## src/rtl/ram_access_arbiter.sv

```systemverilog
// Round-robin arbiter sharing one negedge-sampled feature-map RAM.
// Optional ARB_RANGE_CHECK_EN adds err pulses for addresses >= MEM_DEPTH.
module ram_access_arbiter #(
    parameter int NUM_REQ   = 2,
    parameter int ADDR_W    = 16,
    parameter int DATA_W    = 16,
    parameter int MEM_DEPTH = 11
) (
    input  logic                      clk,
    input  logic                      RST,
    input  logic [NUM_REQ-1:0]        req,
    input  logic [NUM_REQ-1:0]        we,
    input  logic [NUM_REQ*ADDR_W-1:0] addr,
    input  logic [NUM_REQ*DATA_W-1:0] wdata,
    output logic [NUM_REQ-1:0]        gnt,
    output logic [NUM_REQ-1:0]        rvalid,
    output logic [NUM_REQ-1:0]        wack,
    output logic [DATA_W-1:0]         rdata,
    output logic                      busy,
    output logic [ADDR_W-1:0]         ram_address,
    output logic [DATA_W-1:0]         ram_data,
    output logic                      ram_read_signal,
    output logic                      ram_write_signal,
`ifdef ARB_RANGE_CHECK_EN
    output logic [NUM_REQ-1:0]        err,
`endif
    input  logic [DATA_W-1:0]         ram_dataout
);

    localparam int IDX_W = $clog2(NUM_REQ);

    typedef enum logic [1:0] {
        IDLE,
        ISSUE,
        RESP
    } state_t;

    state_t             state;
    logic [IDX_W-1:0]   rr_ptr;
    logic [IDX_W-1:0]   lat_idx;
    logic               lat_we;
    logic [ADDR_W-1:0]  lat_addr;
    logic [DATA_W-1:0]  lat_data;

    logic               any_req;
    logic [IDX_W-1:0]   pick;
    logic               pick_we;
    logic [ADDR_W-1:0]  pick_addr;
    logic [DATA_W-1:0]  pick_data;
    logic               addr_oor;
    logic               addr_ok;

    // Scan from the farthest offset down so the nearest set bit wins.
    always_comb begin
        int j;
        j       = 0;
        any_req = 1'b0;
        pick    = '0;
        for (int k = NUM_REQ - 1; k >= 0; k--) begin
            j = int'(rr_ptr) + k;
            if (j >= NUM_REQ)
                j = j - NUM_REQ;
            if (req[IDX_W'(j)]) begin
                any_req = 1'b1;
                pick    = IDX_W'(j);
            end
        end
    end

    always_comb begin
        pick_we   = 1'b0;
        pick_addr = '0;
        pick_data = '0;
        for (int i = 0; i < NUM_REQ; i++) begin
            if (pick == IDX_W'(i)) begin
                pick_we   = we[i];
                pick_addr = addr[i*ADDR_W +: ADDR_W];
                pick_data = wdata[i*DATA_W +: DATA_W];
            end
        end
    end

    assign addr_oor = (lat_addr >= ADDR_W'(MEM_DEPTH));

`ifdef ARB_RANGE_CHECK_EN
    assign addr_ok = !addr_oor;
`else
    logic oor_unused;
    assign oor_unused = addr_oor;
    assign addr_ok    = 1'b1;
`endif

    always_ff @(posedge clk or negedge RST) begin
        if (!RST) begin
            state            <= IDLE;
            rr_ptr           <= '0;
            lat_idx          <= '0;
            lat_we           <= 1'b0;
            lat_addr         <= '0;
            lat_data         <= '0;
            gnt              <= '0;
            rvalid           <= '0;
            wack             <= '0;
            rdata            <= '0;
            busy             <= 1'b0;
            ram_address      <= '0;
            ram_data         <= '0;
            ram_read_signal  <= 1'b0;
            ram_write_signal <= 1'b0;
`ifdef ARB_RANGE_CHECK_EN
            err              <= '0;
`endif
        end else begin
            gnt    <= '0;
            rvalid <= '0;
            wack   <= '0;
`ifdef ARB_RANGE_CHECK_EN
            err    <= '0;
`endif
            unique case (state)
                IDLE: begin
                    if (any_req) begin
                        lat_idx    <= pick;
                        lat_we     <= pick_we;
                        lat_addr   <= pick_addr;
                        lat_data   <= pick_data;
                        gnt[pick]  <= 1'b1;
                        busy       <= 1'b1;
                        state      <= ISSUE;
                    end
                end
                ISSUE: begin
                    ram_address      <= lat_addr;
                    ram_data         <= lat_data;
                    ram_write_signal <= addr_ok && lat_we;
                    ram_read_signal  <= addr_ok && !lat_we;
                    state            <= RESP;
                end
                RESP: begin
                    ram_write_signal <= 1'b0;
                    ram_read_signal  <= 1'b0;
                    if (!addr_ok) begin
`ifdef ARB_RANGE_CHECK_EN
                        err[lat_idx] <= 1'b1;
`endif
                    end else if (lat_we) begin
                        wack[lat_idx] <= 1'b1;
                    end else begin
                        rdata           <= ram_dataout;
                        rvalid[lat_idx] <= 1'b1;
                    end
                    if (lat_idx == IDX_W'(NUM_REQ - 1))
                        rr_ptr <= '0;
                    else
                        rr_ptr <= lat_idx + 1'b1;
                    busy  <= 1'b0;
                    state <= IDLE;
                end
                default: state <= IDLE;
            endcase
        end
    end

endmodule

```

## config.mk

```make
export PLATFORM = ihp-sg13g2
export DESIGN_NAME = ram_access_arbiter
export DESIGN_NICKNAME = d
export VERILOG_FILES = /design/src/rtl/ram_access_arbiter.sv
export SDC_FILE = /design/constraint.sdc
export NUM_CORES = 1
export LEC_CHECK = 0
export BUFFER_PORTS_ARGS = -buffer_cell sg13g2_buf_2
export CAP_MARGIN = 0
export CELL_PAD_IN_SITES_DETAIL_PLACEMENT = 2
export CELL_PAD_IN_SITES_GLOBAL_PLACEMENT = 2
export CORE_MARGIN = 24
export CORE_UTILIZATION = 28
export DETAILED_ROUTE_END_ITERATION = 7
export PLACE_DENSITY_LB_ADDON = 0.08
export SLEW_MARGIN = 20
export SYNTH_ARGS = -nofsm -noshare
export SYNTH_HDL_FRONTEND = slang
export SYNTH_SLANG_ARGS = --single-unit
```

## constraint.sdc

```tcl
create_clock -name clk -period 0.94 [get_ports clk]
set_input_delay 0.094 -clock clk [delete_from_list [all_inputs] [get_ports clk]]
set_output_delay 0.094 -clock clk [all_outputs]
set_load 0.02 [all_outputs]
```

==> flow_summary_export.csv, run 1 <==
group,metric,value,unit
die,dieArea,43300,sq um
die,io_pins,143,
cells_and_area,post-route-util,40.8,%
synthesis,ys_seq_elements,94,
pwr,p_sw,3630,uW
outcome,violations,"fanout limit",
pwr,p_sw_share,21.7,%
placement,post-dp-hpwl,12800,um
critical_path,cp-start-kind,"flop",
placement,gp_congestion,0.526,
sta,drv_fanout,1,
cells_and_area,drive_gt1_share,43.0,%
drt,ant_nets,0,
synthesis,avgSynthCellArea,28.8,sq um
drt,vias,2585,
synthesis,synth_cell_types,19,
sta,max_freq,1.11,GHz
clocking,clk_latency,300,ps
pwr,total_leakage_power,1.00,uW
outcome,outcome,"finished with violations",
drt,drcViolationCount,0,
die,n_tap_cell,0,
grt,gr-usage-all-layers,5.01,%
sta,fin_setup_tns,0,ps
clocking,cts_tree,"done",
grt,first_global_vias,3017,
sta,max-slew-margin-rel,91.9,%
sta,finalSetupViolCount,0,
clocking,ctsRootBufferMaster,"buf_8",
clocking,path_clk_slew,30,ps
clocking,numClockSinks,94,
sta,period_share,95.8,%
sta,hold_violations,0,
drt,drt_iter0_markers,71,
drt,post_drt_wl_per_cell,33.9,um
pwr,powerDensity,1650,nW/um^2
critical_path,cp.arrival,1080,ps
pwr,p_comb_share,25.5,%
die,die_y,208,um
pwr,ir_drop,0.0194,V
drt,wl,16200,um
die,rows,41,
pwr,seqPwrFrac,50.8,%
cells_and_area,nNetsFinal,552,
sta,worst-slew-pin-transition,203,ps
drt,first_pass_iters,4,
clocking,htreeDepth,4,
synthesis,yosysSeqAreaShare,64.2,%
sta,drv_slew,0,
critical_path,path_class,"flop to flop",
critical_path,worst-endpoint-required,1120,ps
cells_and_area,antenna_cells,0,
hold_path,hold_class,"input pin to flop",
synthesis,syn_inst,249,
cells_and_area,final_cells,479,
sta,skew,4.42,ps
pwr,p_int,13100,uW
grt,gr-total-overflow,0,
placement,port_buffers,141,
cells_and_area,final_cell_area,10100,sq um
die,core,24800,sq um
synthesis,mappedNetlistArea,7180,sq um
placement,dp.cells,423,
sta,hold-worst-slack,77.1,ps
pwr,clkPwrFrac,23.6,%
cells_and_area,syn_to_final_growth,40.7,%
clocking,cts_buffer_depth,2,
clocking,numCtsBuffers,17,
placement,placed_cell_area,8800,sq um
die,initial_core_util,29.0,%
grt,grt_pass1_wl,23300,um
sta,finalCriticalPeriod,901,ps
critical_path,endpoint_kind,"flop",
synthesis,synth_nets,335,
die,die_x,208,um
grt,grt_max_degree,17,
drt,avgViaCountPerCell,5.40,
sta,rsz0062_at_grt,"true",
critical_path,cp_max_fo,8,
grt,antenna_found_initial,0,
flow_run,cap_viol_max_count,0,
synthesis,yosys_warnings,1,
path summary, 6_finish.rpt:
| path | cells past startpoint | slack [ps] | start | to |
|---|---|---|---|---|
| hold / removal | 3 | 80 | addr[19] | lat_addr[3] |
| setup / recovery | 5 | 40 | state[0] | rdata[6] |
| hold reg to reg | 2 | 290 | busy | busy |
| max in group asynchronous | 3 | 510 | RST | rdata[6] |
| min in group asynchronous | 2 | 140 | RST | lat_data[13] |
| setup reg to reg | 5 | 40 | state[0] | rdata[6] |
synthesized netlist by cell type:
cell / n / area (sq um)
mux2_1: 107 / 1940
dfrbpq_1: 94 / 4600
mux2_2: 9 / 180
buf_2: 6 / 54.4
nor2_1: 5 / 36.3
buf_8: 4 / 94.3
inv_1: 4 / 21.8
a21oi_1: 3 / 27.2
buf_4: 3 / 43.5
and2_1: 2 / 18.1
nand2_1: 2 / 14.5
nand2b_1: 2 / 18.1
nor2b_2: 2 / 25.4
a22oi_1: 1 / 10.8
and3_1: 1 / 12.7
buf_16: 1 / 45.4
nor2b_1: 1 / 9.07
nor3_1: 1 / 9.07
o21ai_1: 1 / 9.07
flip-flops by register name, summed over array words and instances (netlist names):
signal	cells
busy	1
gnt	2
lat_addr	16
lat_data	16
lat_idx	1
lat_we	1
ram_address	16
ram_data	16
ram_read_signal	1
ram_write_signal	1
rdata	16
rr_ptr	1
rvalid	2
state	2
wack	2
power groups by stage:
stage	Combinational, uW	Clock, uW	Sequential, uW
final	4260	3950	8500
after CTS	4340	4060	8550
after global placement	4240	0	8530
after floorplan	1920	0	9030
after global routing	4660	4220	8670
after detailed placement	4290	0	8570
placed cells by master, fill, tap and decap left out:
cell type,count
mux2_1,107
nor3_1,1
nor2_2,1
a22oi_1,1
o21ai_1,1
and3_1,1
buf_16,17
nand2_1,2
buf_1,35
dfrbpq_2,2
and2_1,2
nor2b_2,2
mux2_2,9
nor2b_1,1
dfrbpq_1,92
buf_4,2
nand2b_1,1
buf_2,154
inv_1,6
a21oi_1,3
nand2b_2,1
nor2_1,4
buf_8,18
dlygate4sd3_1,16
metal layers:
| layer | global-route usage (%) | vias to the layer above | wire (um) |
|---|---|---|---|
| Metal2 | 11.9 | 1174 | 8610 |
| Metal5 | 0 | - | 0 |
| Metal4 | 0 | 0 | 18 |
| Metal1 | - | 1407 | - |
| Metal3 | 8.49 | 4 | 7610 |
critical path, stage by stage (launching register included):
cell and delay, ps:
dfrbpq_2 180, buf_1 70, nor2b_2 50, nor2b_2 170, buf_8 130, mux2_2 180
stage by stage:
stage                     setup WS, ps  power, uW
after floorplan                   14.1      11000
after global placement           -18.3      12800
after detailed placement         -33.0      12900
after CTS                        -5.38      16900
after global routing             -30.0      17500
final                             39.1      16700
kinds of logic (layout without fill, tap and decap cells):
family / after synthesis / count (layout) / share of synthesized area, %
buf+inv: 18 / 248 / 3.62
simple gates: 16 / 16 / 2.00
flops: 94 / 94 / 64.2
mux: 116 / 116 / 29.6
compound gates: 5 / 5 / 0.657
final cells by class:
cell class                      instances  area (sq um)
Timing Repair Buffer                  212          2290
Fill cell                            1519         14700
Clock buffer                           30           844
Clock inverter                          2          10.9
Inverter                                4          21.8
Multi-Input combinational cell        137          2320
Sequential cell                        94          4610
timing repair:
action                                  CTS  global route
endpoints found under the hold margin    16             0
pin swaps                                 0             1
gates resized for setup                   1            16
hold buffers                             16             0
setup buffers                             0             8
endpoints found under the setup margin   26            67
Note: power is estimated with default switching activity, not from simulation.
==> inputs of run 2 (changes only) <==
Settings changed: CELL_PAD_IN_SITES_DETAIL_PLACEMENT 2 to 1.
==> flow_summary_export.csv, run 2 (same netlist as run 1, synthesis figures left out) <==
group,metric,value,unit
drt,wl_metal3,7590,um
cells_and_area,nNetsFinal,550,
critical_path,cp.arrival,1090,ps
cells_and_area,multi_input_area,2320,sq um
pwr,p_sw_share,21.7,%
sta,max_freq,1.09,GHz
drt,wl,15700,um
cells_and_area,fill_cells,1576,
clocking,htreeDepth,4,
sta,drv_fanout,1,
cells_and_area,final_cells,477,
drt,ant_nets,0,
drt,first_pass_iters,4,
pwr,p_int,13100,uW
pwr,ir_drop,0.0273,V
clocking,cts_buffer_depth,2,
sta,finalCriticalPeriod,914,ps
hold_path,min_from,"req[0]",
drt,post_drt_wl_per_cell,32.8,um
hold_path,hold_class,"input pin to flop",
die,dieArea,43300,sq um
drt,drcViolationCount,0,
sta,hold_violations,0,
placement,dp.cells,423,
critical_path,worst-endpoint-required,1110,ps
die,io_pins,143,
placement,gp_congestion,0.526,
pwr,total_leakage_power,0.977,uW
cells_and_area,antenna_cells,0,
critical_path,path_class,"flop to flop",
critical_path,r2r_cells,4,
pwr,clkPwrFrac,23.5,%
sta,period_share,97.3,%
sta,finalSetupViolCount,0,
drt,metal4_length,22,um
grt,gr-total-overflow,0,
grt,grt_max_degree,17,
cells_and_area,regArea,4610,sq um
die,die_y,208,um
clocking,ctsRootBufferMaster,"buf_8",
grt,antenna_found_initial,0,
critical_path,r2r_start,"state[1]",
sta,worst-slew-pin-transition,199,ps
hold_path,whs_path_depth,4,
drt,wl_metal2,8050,um
die,core,24800,sq um
placement,port_buffers,141,
clocking,numCtsBuffers,17,
outcome,outcome,"finished with violations",
die,n_tap_cell,0,
die,die_x,208,um
outcome,violations,"fanout limit",
critical_path,endpoint_kind,"flop",
cells_and_area,drive_gt1_share,43.4,%
clocking,clk_latency,290,ps
pwr,powerDensity,1650,nW/um^2
clocking,cts_tree,"done",
placement,post-dp-hpwl,12500,um
clocking,numClockSinks,94,
cells_and_area,final_cell_mix,"buf_2 (153), mux2_1 (107), dfrbpq_1 (92)",
sta,max-slew-margin-rel,92.1,%
sta,skew,5.21,ps
pwr,seqPwrFrac,50.9,%
die,rows,41,
critical_path,cp_max_fo,8,
sta,rsz0062_at_grt,"true",
pwr,power,16700,uW
drt,drt_iter0_markers,69,
clocking,path_clk_slew,30,ps
drt,vias,2537,
grt,grt_pass1_wl,22600,um
die,initial_core_util,29.0,%
cells_and_area,layout_commonest_cell,"buf_2",
grt,gr-usage-all-layers,4.83,%
pwr,p_sw,3620,uW
critical_path,cp-start-kind,"flop",
grt,first_global_vias,3055,
sta,drv_slew,0,
critical_path,startpoint,"state[1]",
pwr,p_comb_share,25.6,%
cells_and_area,syn_to_final_growth,41.0,%
drt,avgViaCountPerCell,5.32,
flow_run,cap_viol_max_count,0,
==> run 2: cell types whose count changed in the layout (fill, tap and decap cells not counted) <==
| cell | change |
|---|---|
| buf_2 | -1 |
| buf_16 | +1 |
| buf_4 | +2 |
| buf_1 | -3 |
| buf_8 | -1 |
==> run 2: per-layer routing <==
layer	vias to the layer above	GRT usage, %	part of all wire (%)
Metal5	-	0	0
Metal3	10	8.55	48
Metal2	1127	11.0	51
Metal4	0	0	0.14
Metal1	1400	-	-
==> run 2: layout make-up <==
type	count	share of cell area, %
flip-flops and latches	94	45.5
repair buffers	210	22.9
clock inverters	2	0.108
clock buffers	30	8.34
multi-input cells	137	22.9
inverters	4	0.215
==> run 2: repair_timing <==
item                                    in CTS  in global routing
endpoints found under the setup margin      27                 68
hold endpoints to repair                    16                  0
pin swaps                                    0                  1
gates resized for setup                      2                 18
setup buffers                                0                  6
hold buffers                                16                  0
==> run 2: path summary, 6_finish.rpt <==
path | end | slack, ps
min in group asynchronous | lat_data[13] | 140
setup reg to reg | rdata[5] | 30
max in group asynchronous | rdata[6] | 500
setup / recovery | rdata[5] | 30
hold / removal | gnt[0] | 50
hold reg to reg | busy | 290
==> run 2: critical path, stage by stage (launching register included) <==
cell,delay [ps]
dfrbpq_2,200
nor2b_2,110
nor2b_2,180
buf_8,130
mux2_2,170
==> run 2: stage by stage <==
stage                     hold slack (ps)  area, sq um  TNS, ps  worst slack [ps]  util [%]
after CTS                            47.7         9930   -0.857            -0.857      40.1
after global placement                283         8800     -120             -18.3      35.5
final                                52.5        10100        0              25.5      40.8
after global routing                 52.1        10100     -836             -36.5      40.8
after detailed placement              284         8800     -481             -35.7      35.5
after floorplan                       191         7180        0              14.1         -
==> run 2: power by group through the flow <==
| stage | combinational, uW | sequential (uW) | clock [uW] |
|---|---|---|---|
| after floorplan | 1920 | 9030 | 0 |
| after global placement | 4240 | 8530 | 0 |
| after detailed placement | 4270 | 8570 | 0 |
| final | 4280 | 8500 | 3930 |
| after CTS | 4330 | 8540 | 4030 |
| after global routing | 4640 | 8670 | 4180 |
==> inputs of run 3 (changes only) <==
Settings changed: ABC_AREA set to 1.
==> flow_summary_export.csv, run 3 <==
group,metric,value,unit
drt,wl_metal2,10000,um
critical_path,cp-start-kind,"flop",
grt,grt_pass1_wl,28100,um
pwr,powerDensity,1490,nW/um^2
cells_and_area,fill_cells,1899,
placement,placed_cell_area,9330,sq um
critical_path,r2r_start,"state[0]",
die,rows,43,
sta,finalCriticalPeriod,860,ps
sta,hold-worst-slack,49.0,ps
sta,hold_violations,0,
cells_and_area,syn_to_final_growth,34.0,%
critical_path,cp.arrival,1040,ps
cells_and_area,final_cell_area,10500,sq um
drt,first_pass_iters,4,
synthesis,yosys.area.top_type,"dfrbpq_1",
synthesis,synthMostInstantiatedCell,"nand2_1",
grt,grt_max_degree,17,
sta,finalSetupViolCount,0,
clocking,ctsRootBufferMaster,"buf_8",
sta,skew,3.36,ps
synthesis,syn_inst,425,
critical_path,cp_max_fo,8,
hold_path,hold_class,"input pin to flop",
synthesis,yosys_warnings,1,
pwr,ir_drop,0.0203,V
cells_and_area,final_cell_mix,"buf_2 (156), nand2_1 (154), dfrbpq_1 (92)",
drt,ant_nets,0,
placement,port_buffers,141,
clocking,numClockSinks,94,
die,dieArea,46400,sq um
sta,worst-slew-pin-transition,237,ps
sta,drv_fanout,1,
placement,gp_congestion,0.536,
synthesis,yosys-top-cells-count,"nand2_1 (155), dfrbpq_1 (94), nand3_1 (35)",
flow_run,cap_viol_max_count,0,
sta,rsz0062_at_grt,"false",
drt,top_layer,"Metal4",
drt,wl_metal3,8900,um
placement,post-dp-hpwl,15400,um
die,initial_core_util,28.9,%
pwr,total_leakage_power,1.06,uW
drt,drcViolationCount,0,
synthesis,synth_cell_types,18,
critical_path,worst_r2r_endpoint,"lat_data[13]",
critical_path,worst-endpoint-required,1120,ps
grt,gr-total-overflow,0,
die,io_pins,143,
clocking,clk_latency,300,ps
pwr,p_sw_share,23.9,%
critical_path,r2r_cells,7,
die,core,27200,sq um
critical_path,reg2reg_slack,80,ps
clocking,numCtsBuffers,17,
pwr,power,15700,uW
clocking,path_clk_slew,30,ps
cells_and_area,antenna_cells,0,
drt,wl,18900,um
synthesis,synth_nets,511,
grt,gr-usage-all-layers,5.55,%
synthesis,avgSynthCellArea,18.4,sq um
grt,antenna_found_initial,0,
die,die_x,215,um
drt,vias,3394,
cells_and_area,drive_gt1_share,37.0,%
cells_and_area,regArea,4610,sq um
cells_and_area,multi_input_area,2640,sq um
cells_and_area,layout_commonest_cell,"buf_2",
pwr,seqPwrFrac,52.0,%
cells_and_area,nNetsFinal,729,
grt,first_global_vias,3918,
hold_path,hold_end,"lat_addr[6]",
synthesis,ys.flop_type,"dfrbpq_1",
drt,drt_iter0_markers,129,
synthesis,mappedNetlistArea,7840,sq um
sta,period_share,91.5,%
drt,avgViaCountPerCell,5.28,
drt,post_drt_wl_per_cell,29.5,um
synthesis,ys_seq_elements,94,
sta,max_freq,1.16,GHz
clocking,cts_buffer_depth,2,
pwr,p_comb_share,24.1,%
die,die_y,215,um
drt,metal4_length,21,um
clocking,htreeDepth,4,
hold_path,whs_path_depth,5,
critical_path,endpoint_kind,"flop",
outcome,outcome,"finished with violations",
outcome,violations,"fanout limit",
sta,max-slew-margin-rel,90.5,%
sta,drv_slew,0,
critical_path,path_class,"flop to flop",
pwr,p_sw,3730,uW
synthesis,yosysSeqAreaShare,58.7,%
clocking,cts_tree,"done",
synthesis,synth_top_area_share,58.7,%
hold_path,min_from,"addr[6]",
pwr,p_int,11900,uW
synthesis,synth_area_leaders,"dfrbpq_1 (59%), nand2_1 (14%), mux2_1 (7.4%), nand2_2 (4.4%), nand3_1 (4.0%)",
pwr,clkPwrFrac,23.9,%
die,n_tap_cell,0,
run 3: area by class of cell:
class                   instances  area share (%)
flip-flops and latches         94            43.9
multi-input cells             284            25.1
repair buffers                223            22.2
clock buffers                  17            7.13
inverters                      23            1.50
clock inverters                 2           0.104
run 3: kinds of logic after synthesis:
group / count (synthesis) / synth area share [%]
simple gates: 232 / 23.9
flops: 94 / 58.7
buf+inv: 47 / 7.68
mux: 32 / 7.41
compound gates: 20 / 2.31
run 3: worst max-delay path by stage:
stage	slack, ps	depth (start not counted)	start	to
after floorplan	180	7	state[0]	lat_data[15]
after global placement	1	6	rr_ptr	lat_addr[14]
after detailed placement	-10	6	state[0]	lat_addr[8]
after CTS	4	7	rr_ptr	lat_data[11]
after global routing	3	7	state[0]	lat_addr[6]
final	80	7	state[0]	lat_data[13]
run 3: per-layer routing:
layer | up-vias | global-route usage, %
Metal1 | 1866 | -
Metal2 | 1522 | 13.3
Metal3 | 6 | 9.34
Metal4 | 0 | 0
Metal5 | - | 0
run 3: worst max-delay path: stages (launching register included):
cell and delay, ps:
dfrbpq_2 200, inv_2 40, nand3_1 140, buf_8 140, inv_16 40, buf_8 80, nand2_1 60, nand2_1 30
run 3: through the flow:
stage	TNS [ps]	std cells	util (%)	setup slack [ps]
floorplan	0	425	-	181
global placement	0	603	34.4	1.28
detailed placement	-40.6	603	34.4	-10.9
CTS	0	638	38.2	4.38
global route	0	643	38.7	3.18
finish	0	643	38.7	79.8
run 3: power by group through the flow:
| stage | clock [uW] | combinational, uW | sequential, uW |
|---|---|---|---|
| floorplan | 0 | 1540 | 8670 |
| global placement | 0 | 3710 | 8180 |
| detailed placement | 0 | 3750 | 8210 |
| CTS | 3810 | 3800 | 8180 |
| global route | 3950 | 4180 | 8300 |
| finish | 3730 | 3780 | 8140 |
run 3: timing repair:
action                     CTS  global route
gates resized for setup      3            21
hold buffers                16             0
cloned                       0             0
setup buffers                0             5
hold endpoints to repair    16             0
pin swaps                    0             2
setup endpoints to repair   17            31
